===== src/rtl/vga_pkg.sv =====
// Shared constants and types for the VGA tile bit generator: tile geometry,
// tile-map word layout, RGB332 colour type and the power-up palette.
package vga_pkg;

  localparam int H_TILES    = 80;
  localparam int V_TILES    = 60;
  localparam int TILE_SHIFT = 3;
  localparam int MAP_AW     = 13;
  localparam int GLYPH_AW   = 11;

  localparam int GLYPH_LSB  = 0;
  localparam int FG_LSB     = 8;
  localparam int BG_LSB     = 12;

  typedef logic [7:0]        rgb332_t;
  typedef logic [3:0]        pal_idx_t;
  typedef rgb332_t [15:0]    pal_t;

  // Entry 15 is white and every other entry black.
  localparam pal_t DEFAULT_PAL = {8'hFF, {15{8'h00}}};

endpackage


===== src/rtl/vga_palette.sv =====
// 16-entry RGB332 palette: one write port, one combinational read port,
// synchronous clear back to the default colours.
module vga_palette
  import vga_pkg::*;
(
  input  logic     clock_i,
  input  logic     clear_i,
  input  logic     we_i,
  input  pal_idx_t wr_idx_i,
  input  rgb332_t  wr_data_i,
  input  pal_idx_t rd_idx_i,
  output rgb332_t  rd_data_o
);

  pal_t mem_q;

  always_ff @(posedge clock_i) begin
    if (clear_i) begin
      mem_q <= DEFAULT_PAL;
    end else if (we_i) begin
      mem_q[wr_idx_i] <= wr_data_i;
    end
  end

  // Reads see the pre-write contents on a write edge.
  assign rd_data_o = mem_q[rd_idx_i];

endmodule


===== src/rtl/vga_tile_bitgen.sv =====
// Tile-based pixel generator with a fixed 3-cycle pipeline behind the VGA timing
// controller. Optional blinking cursor enabled by defining VGA_BITGEN_CURSOR_EN.
module vga_tile_bitgen
  import vga_pkg::*;
(
  input  logic                clock,
  input  logic                clear,
  input  logic                hSync_in,
  input  logic                vSync_in,
  input  logic                bright_in,
  input  logic [9:0]          hCount,
  input  logic [9:0]          vCount,
  output logic [MAP_AW-1:0]   map_addr,
  input  logic [15:0]         map_data,
  output logic [GLYPH_AW-1:0] glyph_addr,
  input  logic [7:0]          glyph_data,
  input  logic                pal_we,
  input  logic [3:0]          pal_idx,
  input  logic [7:0]          pal_data,
`ifdef VGA_BITGEN_CURSOR_EN
  input  logic [6:0]          cursor_col,
  input  logic [5:0]          cursor_row,
`endif
  output logic [7:0]          rgb,
  output logic                hSync,
  output logic                vSync,
  output logic                bright
);

  logic [MAP_AW-1:0] row_ext, col_ext;

  // row*80 as row*64 + row*16; lines >= 512 never carry active video.
  always_comb begin
    row_ext  = MAP_AW'(vCount[8:TILE_SHIFT]);
    col_ext  = MAP_AW'(hCount[9:TILE_SHIFT]);
    map_addr = '0;
    if (bright_in && !vCount[9]) begin
      map_addr = (row_ext << 6) + (row_ext << 4) + col_ext;
    end
  end

  logic [2:0] a_col_q, a_row_q;
  logic       a_hs_q, a_vs_q, a_br_q, a_swap_q, a_swap_d;

`ifdef VGA_BITGEN_CURSOR_EN
  logic [5:0] frame_q;
  logic       vs_prev_q;

  always_ff @(posedge clock) begin
    if (clear) begin
      frame_q   <= '0;
      vs_prev_q <= 1'b1;
    end else begin
      vs_prev_q <= vSync_in;
      if (vs_prev_q && !vSync_in) frame_q <= frame_q + 6'd1;
    end
  end

  assign a_swap_d = frame_q[5] && (hCount[9:TILE_SHIFT] == cursor_col) &&
                    (vCount[8:TILE_SHIFT] == cursor_row);
`else
  assign a_swap_d = 1'b0;
`endif

  always_ff @(posedge clock) begin
    if (clear) begin
      a_col_q  <= '0;
      a_row_q  <= '0;
      a_hs_q   <= 1'b1;
      a_vs_q   <= 1'b1;
      a_br_q   <= 1'b0;
      a_swap_q <= 1'b0;
    end else begin
      a_col_q  <= hCount[TILE_SHIFT-1:0];
      a_row_q  <= vCount[TILE_SHIFT-1:0];
      a_hs_q   <= hSync_in;
      a_vs_q   <= vSync_in;
      a_br_q   <= bright_in;
      a_swap_q <= a_swap_d;
    end
  end

  assign glyph_addr = {map_data[GLYPH_LSB +: 8], a_row_q};

  logic [3:0] b_fg_q, b_bg_q;
  logic [2:0] b_col_q;
  logic       b_hs_q, b_vs_q, b_br_q;

  always_ff @(posedge clock) begin
    if (clear) begin
      b_fg_q  <= '0;
      b_bg_q  <= '0;
      b_col_q <= '0;
      b_hs_q  <= 1'b1;
      b_vs_q  <= 1'b1;
      b_br_q  <= 1'b0;
    end else begin
      b_fg_q  <= a_swap_q ? map_data[BG_LSB +: 4] : map_data[FG_LSB +: 4];
      b_bg_q  <= a_swap_q ? map_data[FG_LSB +: 4] : map_data[BG_LSB +: 4];
      b_col_q <= a_col_q;
      b_hs_q  <= a_hs_q;
      b_vs_q  <= a_vs_q;
      b_br_q  <= a_br_q;
    end
  end

  logic     pix;
  pal_idx_t rd_idx;
  rgb332_t  rd_data, rgb_d;
  rgb332_t  rgb_q;
  logic     hs_q, vs_q, br_q;

  always_comb begin
    pix    = glyph_data[3'd7 - b_col_q];
    rd_idx = pix ? b_fg_q : b_bg_q;
    rgb_d  = b_br_q ? rd_data : 8'h00;
  end

  vga_palette u_palette (
    .clock_i   (clock),
    .clear_i   (clear),
    .we_i      (pal_we),
    .wr_idx_i  (pal_idx),
    .wr_data_i (pal_data),
    .rd_idx_i  (rd_idx),
    .rd_data_o (rd_data)
  );

  always_ff @(posedge clock) begin
    if (clear) begin
      rgb_q <= 8'h00;
      hs_q  <= 1'b1;
      vs_q  <= 1'b1;
      br_q  <= 1'b0;
    end else begin
      rgb_q <= rgb_d;
      hs_q  <= b_hs_q;
      vs_q  <= b_vs_q;
      br_q  <= b_br_q;
    end
  end

  assign rgb    = rgb_q;
  assign hSync  = hs_q;
  assign vSync  = vs_q;
  assign bright = br_q;

endmodule

===== config.mk =====
export PLATFORM = asap7
export DESIGN_NAME = vga_tile_bitgen
export DESIGN_NICKNAME = d
export VERILOG_FILES = /design/src/rtl/vga_pkg.sv /design/src/rtl/vga_palette.sv /design/src/rtl/vga_tile_bitgen.sv
export SDC_FILE = /design/constraint.sdc
export NUM_CORES = 1
export LEC_CHECK = 0
export BUFFER_PORTS_ARGS = -buffer_cell BUFx2_ASAP7_75t_R
export CORE_AREA = 0.5 0.5 16.8 21
export CORNER = BC
export DETAILED_ROUTE_END_ITERATION = 6
export DIE_AREA = 0 0 17.3 21.5
export GPL_TIMING_DRIVEN = 1
export PLACE_DENSITY = 0.59
export SLEW_MARGIN = 20
export SYNTH_ARGS = -nofsm -noshare
export SYNTH_HDL_FRONTEND = slang
export SYNTH_SLANG_ARGS = --single-unit

===== constraint.sdc =====
# times in ps, capacitances in fF
create_clock -name clock -period 260 [get_ports clock]
set_input_delay 13 -clock clock [delete_from_list [all_inputs] [get_ports clock]]
set_output_delay 13 -clock clock [all_outputs]
set_load 5 [all_outputs]

==> out/results.txt, run 1 <==
routed via count - 11569
M2 WL - 1.42 mm
flop2flop setup slack - -3 ps
warnings from Yosys - 1
Vias/cell - 8.12
Reg2Reg Depth - 10
Core Area - 329 sq um
largest stage delay on the critical path - 41 ps
min Tclk post-route - 263 ps
CTS clk-pin slew, worst paths - 17 ps
hold endpoint - u_palette.mem_q[75]
nets - 1327
M3 Routed Length - 1.99 mm
Seq/Total Area, Yosys - 33.1%
ranking of synthesized cells by area - DFFHQNx1 (33%), NAND2x1 (16%), OA211x2 (10%)
Mapped Nets - 1210
Data required, critical path - 313 ps
Power Density - 15200 nW/um^2
critical-path cell with the highest stage delay - OR3x4
share of cells above drive strength 1 - 35.8%
final antenna diode count - 0
Final Instance Area - 166 sq um
dpl hpwl - 2.25 mm
Max IR drop VDD - 6.61 mV
CP endpoint kind - flip-flop
Avg Cell Area, Syn - 0.125 sq um
largest net degree at the start of global routing - 65
Synth top area share - 33.1%
worst skew pair latency - 66 ps
FF+latch area - 47.3 sq um
vias in the first global route - 10242
Initial Util - 43.4%
switching share of power - 31.3%
post-layout util - 50.5%
Clock Power Share - 34.5%
Seq pwr share - 39.5%
Die Span X - 17.3 microns
FP Rows - 75
mapped cell area - 143 sq um
combinational power share - 26.0%
GRT Total Usage - 12.2%
FMAX - 3800 MHz
Final Max Slew Viols - 0
most common cell after layout, fill and taps aside - NAND2x1
commonest non-fill, non-tap cells in the layout - NAND2x1 (268), BUFx2 (168), DFFHQNx1 (161)
Fin Setup TNS - -19.5 ps
ANT nets after route - 0
post-detailed-route wirelength per cell - 2.65 microns
placed cell area - 149 sq um
worst-path fanout max - 11
CP Launch Type - flip-flop
# port buffers - 80
hold depth - 3
gr ovfl total - 0
net switching power figure - 0.788 mW
H-tree Lvls - 4
dpl ws - -5.56 ps
Num Clock Sinks - 162
DRC - 0
P_leak - 112 nW
Die Span Y - 21.5 microns
failing checks - negative setup slack
Fin. Hold Viols - 0
Max Cap Viol - 0
FF+latch count, synth - 162
cts bufs inserted - 17
Final period util - 101%
Mapped Cells - 1144
status - finished, violations left
FF-to-FF End - rgb[6]
cell mode on critical path - BUFx12f
number of filler cells placed in the layout - 1648
RD Place Congestion - 0.569
final wirelength - 3.78 mm
IO Count - 97
Worst Max-Slew Pin Slew - 116 ps
Synth cell types - 30
First DRT Iteration DRCs - 265
leading area contributor after synthesis - DFFHQNx1
setup violation total in the final timing report - 8
CP Cell Sequence - BUFx6f, NAND2x1, OA211x2, OR3x4, BUFx12f, BUFx12f, AND4x1, OR3x1, AO221x1, OAI22x1
hold_sp - pal_data[3]
Pre-antenna DRT Iters - 4
post-route setup slack - -3.44 ps
Crit path arrival time - 317 ps
CTS tree - built
Setup Skew - 4.47 ps
Die ar. - 372 sq um
CP Class - flip-flop to flip-flop
Hold/Removal Path Class - input port to flip-flop
FF-to-FF Start - b_col_q[1]
wire length on M4 - 317 microns
multi-input logic area - 84.2 sq um
clock tree buffer depth - 2
clk root buf - BUFx4
Slew Limit Headroom - 63.7%
P_int - 1.73 mW
P&R area growth vs syn - 16.3%
first-pass GRT wire length - 5.63 mm
RSZ-0062 raised after global routing - true
==> power groups by stage <==
| stage | registers (mW) | logic, mW | clock network (mW) |
|---|---|---|---|
| after CTS | 0.996 | 0.635 | 0.875 |
| after detailed placement | 1.03 | 0.573 | 0 |
| after global placement | 1.03 | 0.571 | 0 |
| final | 0.996 | 0.655 | 0.869 |
| after global routing | 0.996 | 0.678 | 0.906 |
| after floorplan | 1.02 | 0.483 | 0 |
==> state kept, by name (all words and copies together), names as in the netlist, 3 cells and up <==
name             cells
b_bg_q               4
b_fg_q               4
rgb                  8
u_palette.mem_q    128
a_row_q              3
b_col_q              3
a_col_q              3
==> timing repair <==
| action | 4_1_cts | 5_1_grt |
|---|---|---|
| setup endpoints to repair | 8 | 9 |
| resized for setup | 29 | 12 |
| pin swaps | 7 | 11 |
| gates cloned | 10 | 4 |
| setup buffers | 9 | 2 |
| hold endpoints to repair | 150 | 0 |
| hold buffers | 88 | 0 |
==> critical path, delay by kind of cell (launching register included) <==
| family | cells | cell delay (ps) |
|---|---|---|
| simple gates | 4 | 82 |
| compound gates | 3 | 67 |
| buf+inv | 3 | 53 |
| flops | 1 | 39 |
==> per-stage QoR <==
stage,hold WS [ps],cells,total power [mW]
final,2.31,1424,2.52
after global routing,0.348,1424,2.58
after global placement,26.1,1279,1.60
after detailed placement,26.1,1279,1.60
after CTS,0.100,1418,2.51
after floorplan,15.2,1144,1.51
==> routing by layer <==
layer	track usage [%]	up-vias
M3	26.2	723
M5	2.33	2
M1	-	4364
M4	2.83	75
M6	0	0
M2	27.4	6405
M7	0	-
==> how the worst max path moves through the flow <==
stage / startpoint / depth (start not counted) / end / slack, ps
after floorplan: b_col_q[1] / 9 / rgb[4] / 17
after CTS: b_col_q[1] / 8 / rgb[2] / -2
after detailed placement: b_col_q[1] / 10 / rgb[0] / -6
after global placement: b_col_q[1] / 8 / rgb[2] / -4
after global routing: b_col_q[1] / 10 / rgb[0] / -8
final: b_col_q[1] / 10 / rgb[6] / -3
==> cell type report <==
type / instances / area share (%)
Inverter: 39 / 1.05
Clock inverter: 14 / 1.49
Timing Repair Buffer: 237 / 13.6
Tap cell: 150 / 2.63
Multi-Input combinational cell: 804 / 50.6
Clock buffer: 18 / 2.17
Sequential cell: 162 / 28.4
==> kinds of logic after synthesis <==
family                   Yosys count  share of synthesized area [%]
adder cells (fa/ha/maj)            7                          0.847
AND/OR/NAND/NOR                  537                           34.5
buffers and inverters            180                           8.44
XOR/XNOR                           9                           1.01
AO/OA/AOI/OAI                    249                           22.2
flip-flops                       162                           33.1
==> cells in the mapped netlist <==
cell and n:
NAND2x1 268, DFFHQNx1 162, BUFx2 136, AND4x1 129
OA211x2 125, OR3x1 76, AOI22x1 65, INVx1 39
AND2x2 22, AO221x1 16, AO22x1 16, AND3x1 12
OR2x2 12, AO21x1 8, OAI22x1 8, OR4x1 8
XOR2x2 6, BUFx3 5, NOR2x1 5, FAx1 4
OAI21x1 4, MAJx2 3, OA21x2 3, XNOR2x2 3
AOI21x1 2, NOR3x1 2, OR5x1 2, AO32x1 1
AOI211x1 1, NAND3x1 1
No activity file was read; power rests on OpenSTA's default activity.
==> inputs of run 2 (changes only) <==
ABC_AREA = 1   (was unset)
CORE_AREA = 0.5 0.5 15.9 19.9   (was 0.5 0.5 16.8 21)
DIE_AREA = 0 0 16.4 20.4   (was 0 0 17.3 21.5)
==> run 2 against run 1 <==
  * The run now ends clean
  * Area after synthesis down 11%
  * Clock skew hardly changed
  * First-iteration DRC count decreased by 44%
  * Core utilization about the same
  * Register-to-register slack better by 14 ps
  * Non-clock buffer count decreased by 18
  * Via count down 21%
  * Worst setup slack better by 14 ps
  * Sequential share of layout area rose by 3.4 points
  * Global-route usage down 0.77 points
  * Design area shrank 11%
  * Critical path type unchanged
  * Critical endpoint unchanged
  * Largest power group is now the clock network
==> out/results.txt, run 2 <==
Fin. Hold Viols - 0 (unchanged)
Data required, critical path - 310 ps (was 313 ps)
mapped cell area - 128 sq um (was 143 sq um)
post-detailed-route wirelength per cell - 2.37 microns (was 2.65 microns)
status - finished, final reports clean (was finished, violations left)
hold endpoint - a_br_q (was u_palette.mem_q[75])
largest net degree at the start of global routing - 44 (was 65)
CP Class - flip-flop to flip-flop (unchanged)
# port buffers - 80 (unchanged)
worst skew pair latency - 65 ps (was 66 ps)
dpl hpwl - 2.09 mm (was 2.25 mm)
Most flops, register - u_palette.mem_q (unchanged)
CP endpoint kind - flip-flop (unchanged)
Max Cap Viol - 0 (unchanged)
Final Max Slew Viols - 0 (unchanged)
dpl ws - 2.93 ps (was -5.56 ps)
final wirelength - 3.03 mm (was 3.78 mm)
Setup Skew - 4.45 ps (was 4.47 ps)
post-route setup slack - 10.3 ps (was -3.44 ps)
Die Span Y - 20.4 microns (was 21.5 microns)
Post-synth ARST share - 0% (unchanged)
main flop type after synthesis - DFFHQNx1 (unchanged)
top post-synthesis cells by count - AOI21x1 (174), DFFHQNx1 (162), NAND2x1 (145) (was NAND2x1 (268), DFFHQNx1 (162), BUFx2 (136))
Fin Setup TNS - 0 ps (was -19.5 ps)
Seq/Total Area, Yosys - 37.0% (was 33.1%)
min Tclk post-route - 250 ps (was 263 ps)
Pre-antenna DRT Iters - 3 (was 4)
P&R area growth vs syn - 16.1% (was 16.3%)
RSZ-0062 raised after global routing - false (was true)
clk root buf - BUFx4 (unchanged)
Reg2Reg Depth - 12 (was 10)
Die Span X - 16.4 microns (was 17.3 microns)
clock tree buffer depth - 2 (unchanged)
ANT nets after route - 0 (unchanged)
leading area contributor after synthesis - DFFHQNx1 (unchanged)
FP Rows - 71 (was 75)
FF-to-FF End - rgb[6] (unchanged)
ranking of synthesized cells by area - DFFHQNx1 (37%), AOI21x1 (16%), OA211x2 (11%) (was DFFHQNx1 (33%), NAND2x1 (16%), OA211x2 (10%))
number of filler cells placed in the layout - 1457 (was 1648)
H-tree Lvls - 4 (unchanged)
DRC - 0 (unchanged)
GRT Total Usage - 11.4% (was 12.2%)
Initial Util - 43.5% (was 43.4%)
Synth cell types - 31 (was 30)
Overall Power - 2.41 mW (was 2.52 mW)
Die ar. - 335 sq um (was 372 sq um)
nets - 1190 (was 1327)
CTS clk-pin slew, worst paths - 15 ps (was 17 ps)
Synth top area share - 37.0% (was 33.1%)
RD Place Congestion - 0.591 (was 0.569)
flop2flop setup slack - 10 ps (was -3 ps)
IO Count - 97 (unchanged)
Mapped Nets - 1044 (was 1210)
CTS tree - built (unchanged)
commonest non-fill, non-tap cells in the layout - BUFx2 (175), AOI21x1 (174), DFFHQNx1 (161) (was NAND2x1 (268), BUFx2 (168), DFFHQNx1 (161))
CP Launch Type - flip-flop (unchanged)
Power Density - 16200 nW/um^2 (was 15200 nW/um^2)
routed via count - 9163 (was 11569)
gr ovfl total - 0 (unchanged)
Vias/cell - 7.16 (was 8.12)
cts bufs inserted - 17 (unchanged)
share of cells above drive strength 1 - 37.6% (was 35.8%)
First DRT Iteration DRCs - 149 (was 265)
Avg Cell Area, Syn - 0.131 sq um (was 0.125 sq um)
FF-to-FF Start - b_col_q[0] (was b_col_q[1])
hold depth - 6 (was 3)
hold_sp - bright_in (was pal_data[3])
Worst Max-Slew Pin Slew - 117 ps (was 116 ps)
Slew Limit Headroom - 63.3% (was 63.7%)
first-pass GRT wire length - 4.65 mm (was 5.63 mm)
most common cell after layout, fill and taps aside - BUFx2 (was NAND2x1)
most common cell in the netlist - AOI21x1 (was NAND2x1)
Final period util - 96.0% (was 101%)
FF+latch count, synth - 162 (unchanged)
Max IR drop VDD - 5.63 mV (was 6.61 mV)
FMAX - 4010 MHz (was 3800 MHz)
P_leak - 92.2 nW (was 112 nW)
worst-path fanout max - 17 (was 11)
Core Area - 294 sq um (was 329 sq um)
Mapped Cells - 978 (was 1144)
vias in the first global route - 8404 (was 10242)
post-layout util - 50.5% (about the same)
Hold/Removal Path Class - input port to flip-flop (unchanged)
setup violation total in the final timing report - 0 (was 8)
Crit path arrival time - 300 ps (was 317 ps)
Num Clock Sinks - 162 (unchanged)
warnings from Yosys - 1 (unchanged)
final antenna diode count - 0 (unchanged)
max FFs per register - 128 (unchanged)
run 2: power by group:
part,switching (mW),internal [mW]
Combinational,0.248,0.151
Sequential,0.0197,0.969
Clock,0.397,0.624
Total,0.665,1.74
run 2: repair_timing:
item,in CTS,in global routing
hold buffers,94,0
endpoints found under the hold margin,110,0
resized for setup,0,1
setup buffers,0,3
endpoints found under the setup margin,0,9
run 2: worst max-delay path by stage:
stage,start,to,slack [ps],cells after the start
6_report,b_col_q[0],rgb[6],10,12
5_1_grt,b_col_q[1],rgb[2],3,12
4_1_cts,b_col_q[0],rgb[5],6,11
3_5_place_dp,b_col_q[0],rgb[6],3,10
3_3_place_gp,b_col_q[1],rgb[4],2,13
2_1_floorplan,b_col_q[1],rgb[4],27,14
run 2: critical path, stage by stage (launching register included):
cell	delay, ps
DFFHQNx2	57
INVx2	14
OAI21x1	10
NOR2x1	12
NOR2x2	15
NOR2x2	17
NAND2x1	11
OAI21x1	13
BUFx6f	24
OAI21x1	19
AOI21x1	12
OAI21x1	9
AOI21x1	10
run 2: cell type report:
cell class                 instances  area [sq um]  area share, %
timing repair buffer             219          17.7           11.9
tap                              142          4.14           2.79
clock buffer                      27          5.69           3.83
inverter                          90          4.18           2.82
multi-input combinational        634          68.5           46.2
sequential                       162          47.3           31.9
clock inverter                     5         0.919          0.619
run 2: logic make-up (layout without fill, tap and decap cells):
logic type      Yosys count  after routing  synth area share (%)
buf+inv                 182            341                  9.45
xor+xnor                  3              3                 0.376
compound gates          413            413                  37.6
fa+ha+maj                 5              5                 0.742
flops                   162            162                  37.0
simple gates            213            213                  14.9
run 2: layer usage:
layer / GRT usage [%] / wire length, microns / vias to the layer above
M1: - / - / 3603
M2: 25.2 / 1170 / 5144
M3: 25.3 / 1680 / 370
M4: 2.16 / 148 / 42
M5: 2.08 / 34 / 4
M6: 0.0390 / 0 / 0
M7: 0 / 0 / -
run 2: metrics by stage:
stage	instances	hold WS [ps]	cell area [sq um]
final	1279	3.30	148
after CTS	1276	1.29	148
after detailed placement	1150	26.1	135
after global routing	1279	0.513	148
after global placement	1150	26.1	135
after floorplan	978	15.2	128
==> inputs of run 3 (changes only) <==
CORE_AREA = 0.5 0.5 16 20   (was 0.5 0.5 15.9 19.9)
DIE_AREA = 0 0 16.5 20.5   (was 0 0 16.4 20.4)
SYNTH_HIERARCHICAL = 1   (was unset)
SYNTH_MINIMUM_KEEP_SIZE = 0   (was unset)
==> run 3 against run 2 <==
  * The flow now finishes with violations (negative setup slack)
  * Sequential share of layout area fell by 0.38 points
  * Wire length is 7.1% lower
  * Clock power barely moved
  * First-iteration DRC count decreased by 34%
  * Combinational power increased by 38%
  * Die area is 1.1% higher
  * Final cell count is 2.1% lower
  * Register-to-register slack lost 33 ps
  * Core utilization fell by 0.46 points
  * Largest power group unchanged
==> out/results.txt, run 3 <==
# port buffers - 80 (unchanged)
final antenna diode count - 0 (unchanged)
Most flops, register - u_palette/mem_q (was u_palette.mem_q)
first-pass GRT wire length - 4.35 mm (was 4.65 mm)
Pre-antenna DRT Iters - 3 (unchanged)
M2 WL - 1.08 mm (was 1.17 mm)
max FFs per register - 128 (unchanged)
nets - 1159 (was 1190)
switching share of power - 28.8% (was 27.6%)
worst skew pair latency - 64 ps (was 65 ps)
FF+latch count, synth - 162 (unchanged)
Die Span Y - 20.5 microns (was 20.4 microns)
clk root buf - BUFx4 (unchanged)
post-layout util - 50.0% (was 50.5%)
P_int - 1.82 mW (was 1.74 mW)
combinational power share - 21.5% (was 16.6%)
setup violation total in the final timing report - 8 (was 0)
gr ovfl total - 0 (unchanged)
vias in the first global route - 8078 (was 8404)
Die Span X - 16.5 microns (was 16.4 microns)
Num Clock Sinks - 162 (unchanged)
P&R area growth vs syn - 16.4% (was 16.1%)
CP Class - flip-flop to flip-flop (unchanged)
ranking of synthesized cells by area - DFFHQNx1 (37%), AOI21x1 (20%), OAI21x1 (11%) (was DFFHQNx1 (37%), AOI21x1 (16%), OA211x2 (11%))
Initial Util - 42.9% (was 43.5%)
mapped cell area - 129 sq um (was 128 sq um)
Clock Power Share - 40.0% (was 42.4%)
Core Area - 300 sq um (was 294 sq um)
placed cell area - 134 sq um (was 135 sq um)
Worst Max-Slew Pin Slew - 118 ps (was 117 ps)
P_leak - 91.3 nW (was 92.2 nW)
hold_sp - clear (was bright_in)
commonest non-fill, non-tap cells in the layout - AOI21x1 (225), BUFx2 (163), DFFHQNx1 (161) (was BUFx2 (175), AOI21x1 (174), DFFHQNx1 (161))
RSZ-0062 raised after global routing - true (was false)
First DRT Iteration DRCs - 98 (was 149)
Mapped Nets - 1020 (was 1044)
H-tree Lvls - 4 (unchanged)
cts bufs inserted - 17 (unchanged)
status - finished, violations left (was finished, final reports clean)
most common cell after layout, fill and taps aside - AOI21x1 (was BUFx2)
clock tree buffer depth - 2 (unchanged)
Vias/cell - 6.81 (was 7.16)
hold endpoint - b_col_q[2] (was a_br_q)
Crit path arrival time - 341 ps (was 300 ps)
dpl ws - -17.4 ps (was 2.93 ps)
Power Density - 17000 nW/um^2 (was 16200 nW/um^2)
leading area contributor after synthesis - DFFHQNx1 (unchanged)
share of cells above drive strength 1 - 33.6% (was 37.6%)
Overall Power - 2.56 mW (was 2.41 mW)
net switching power figure - 0.736 mW (was 0.665 mW)
top post-synthesis cells by count - AOI21x1 (225), DFFHQNx1 (162), OAI21x1 (123) (was AOI21x1 (174), DFFHQNx1 (162), NAND2x1 (145))
Fin. Hold Viols - 0 (unchanged)
FF-to-FF End - rgb[1] (was rgb[6])
FMAX - 3540 MHz (was 4010 MHz)
RD Place Congestion - 0.579 (was 0.591)
Post-synth ARST share - 0% (unchanged)
worst-path fanout max - 22 (was 17)
Final Max Slew Viols - 0 (unchanged)
Reg2Reg Depth - 13 (was 12)
post-route setup slack - -22.6 ps (was 10.3 ps)
GRT Total Usage - 10.6% (was 11.4%)
warnings from Yosys - 33 (was 1)
most common cell in the netlist - AOI21x1 (unchanged)
Setup Skew - 4.29 ps (was 4.45 ps)
Die ar. - 338 sq um (was 335 sq um)
min Tclk post-route - 283 ps (was 250 ps)
Hold/Removal Path Class - input port to flip-flop (unchanged)
main flop type after synthesis - DFFHQNx1 (unchanged)
CTS clk-pin slew, worst paths - 13 ps (was 15 ps)
CP Launch Type - flip-flop (unchanged)
DRC - 0 (unchanged)
Final period util - 109% (was 96.0%)
routed via count - 8530 (was 9163)
Seq/Total Area, Yosys - 36.6% (was 37.0%)
Max IR drop VDD - 5.02 mV (was 5.63 mV)
Max Cap Viol - 0 (unchanged)
failing checks - negative setup slack
IO Count - 97 (unchanged)
Synth top area share - 36.6% (was 37.0%)
hold depth - 4 (was 6)
Mapped Cells - 956 (was 978)
Avg Cell Area, Syn - 0.135 sq um (was 0.131 sq um)
FF-to-FF Start - b_col_q[1] (was b_col_q[0])
Seq pwr share - 38.6% (was 41.0%)
Fin Setup TNS - -121 ps (was 0 ps)
CTS tree - built (unchanged)
Slew Limit Headroom - 63.1% (was 63.3%)
M3 Routed Length - 1.56 mm (was 1.68 mm)
Synth cell types - 33 (was 31)
wire length on M4 - 134 microns (was 148 microns)
dpl hpwl - 1.86 mm (was 2.09 mm)
FP Rows - 72 (was 71)
Final Instance Area - 150 sq um (was 148 sq um)
Data required, critical path - 319 ps (was 310 ps)
CP endpoint kind - flip-flop (unchanged)
largest net degree at the start of global routing - 51 (was 44)
post-detailed-route wirelength per cell - 2.25 microns (was 2.37 microns)
final wirelength - 2.81 mm (was 3.03 mm)
ANT nets after route - 0 (unchanged)
flop2flop setup slack - -23 ps (was 10 ps)
==> run 3: layout make-up <==
type	instances	area, sq um
Sequential cell	162	47.3
Inverter	52	2.49
Multi-Input combinational cell	654	71.4
Fill cell	1564	150
Clock buffer	25	5.61
Timing Repair Buffer	208	18.6
Tap cell	144	4.20
Clock inverter	7	0.612
==> run 3: cell families (layout without fill, tap and decap cells) <==
kind of cell	Yosys count	count (layout)	share of synthesized area [%]
flops	162	162	36.6
simple gates	214	214	15.7
fa+ha+maj	3	3	0.418
compound gates	429	429	37.5
buf+inv	140	292	8.78
xor+xnor	8	8	1.02
==> run 3: stage by stage <==
step | cells | hold WS [ps]
after floorplan | 956 | 15.2
after global placement | 1127 | 26.1
after detailed placement | 1127 | 26.1
after CTS | 1249 | 0.0526
after global routing | 1252 | 1.18
final | 1252 | 2.74
==> run 3: how the worst max path moves through the flow <==
stage                           from  endpoint  slack [ps]
after floorplan           b_col_q[1]    rgb[2]         -13
after global placement    b_col_q[1]    rgb[6]         -15
after detailed placement  b_col_q[1]    rgb[6]         -17
after CTS                 b_col_q[1]    rgb[5]         -10
after global routing      b_col_q[1]    rgb[5]         -23
final                     b_col_q[1]    rgb[1]         -23
==> run 3: what timing repair did <==
action,in CTS,in global routing
endpoints found under the hold margin,136,0
gates resized for setup,33,3
hold buffers,81,0
setup buffers,3,3
pin swaps,24,1
setup endpoints to repair,8,10
cloned,6,0
==> run 3: worst max-delay path, cell delays in order, from the launching register on <==
cell and delay [ps]:
DFFHQNx2 49, INVx2 14, AO21x1 15, AOI211x1 19, OR2x2 26, OAI21x1 21
BUFx3 20, BUFx10 19, NOR2x1 16, OAI21x1 14, AOI21x1 11, NAND2x1 13
NAND2x1 7, AND2x2 14
==> run 3: power groups by stage <==
stage / Combinational, mW / Sequential [mW] / Clock (mW)
2_1_floorplan: 0.431 / 1.01 / 0
3_3_place_gp: 0.483 / 1.02 / 0
3_5_place_dp: 0.484 / 1.02 / 0
4_1_cts: 0.546 / 0.987 / 1.03
5_1_grt: 0.572 / 0.987 / 1.06
6_report: 0.549 / 0.986 / 1.02
==> run 3: metal layers <==
metal | GRT usage [%] | share of wire (%) | up-vias
M1 | - | - | 3456
M2 | 22.8 | 38 | 4700
M3 | 23.9 | 55 | 308
M4 | 2.22 | 4.8 | 66
M5 | 2.05 | 1.5 | 0
M6 | 0 | 0 | 0
M7 | 0 | 0 | -
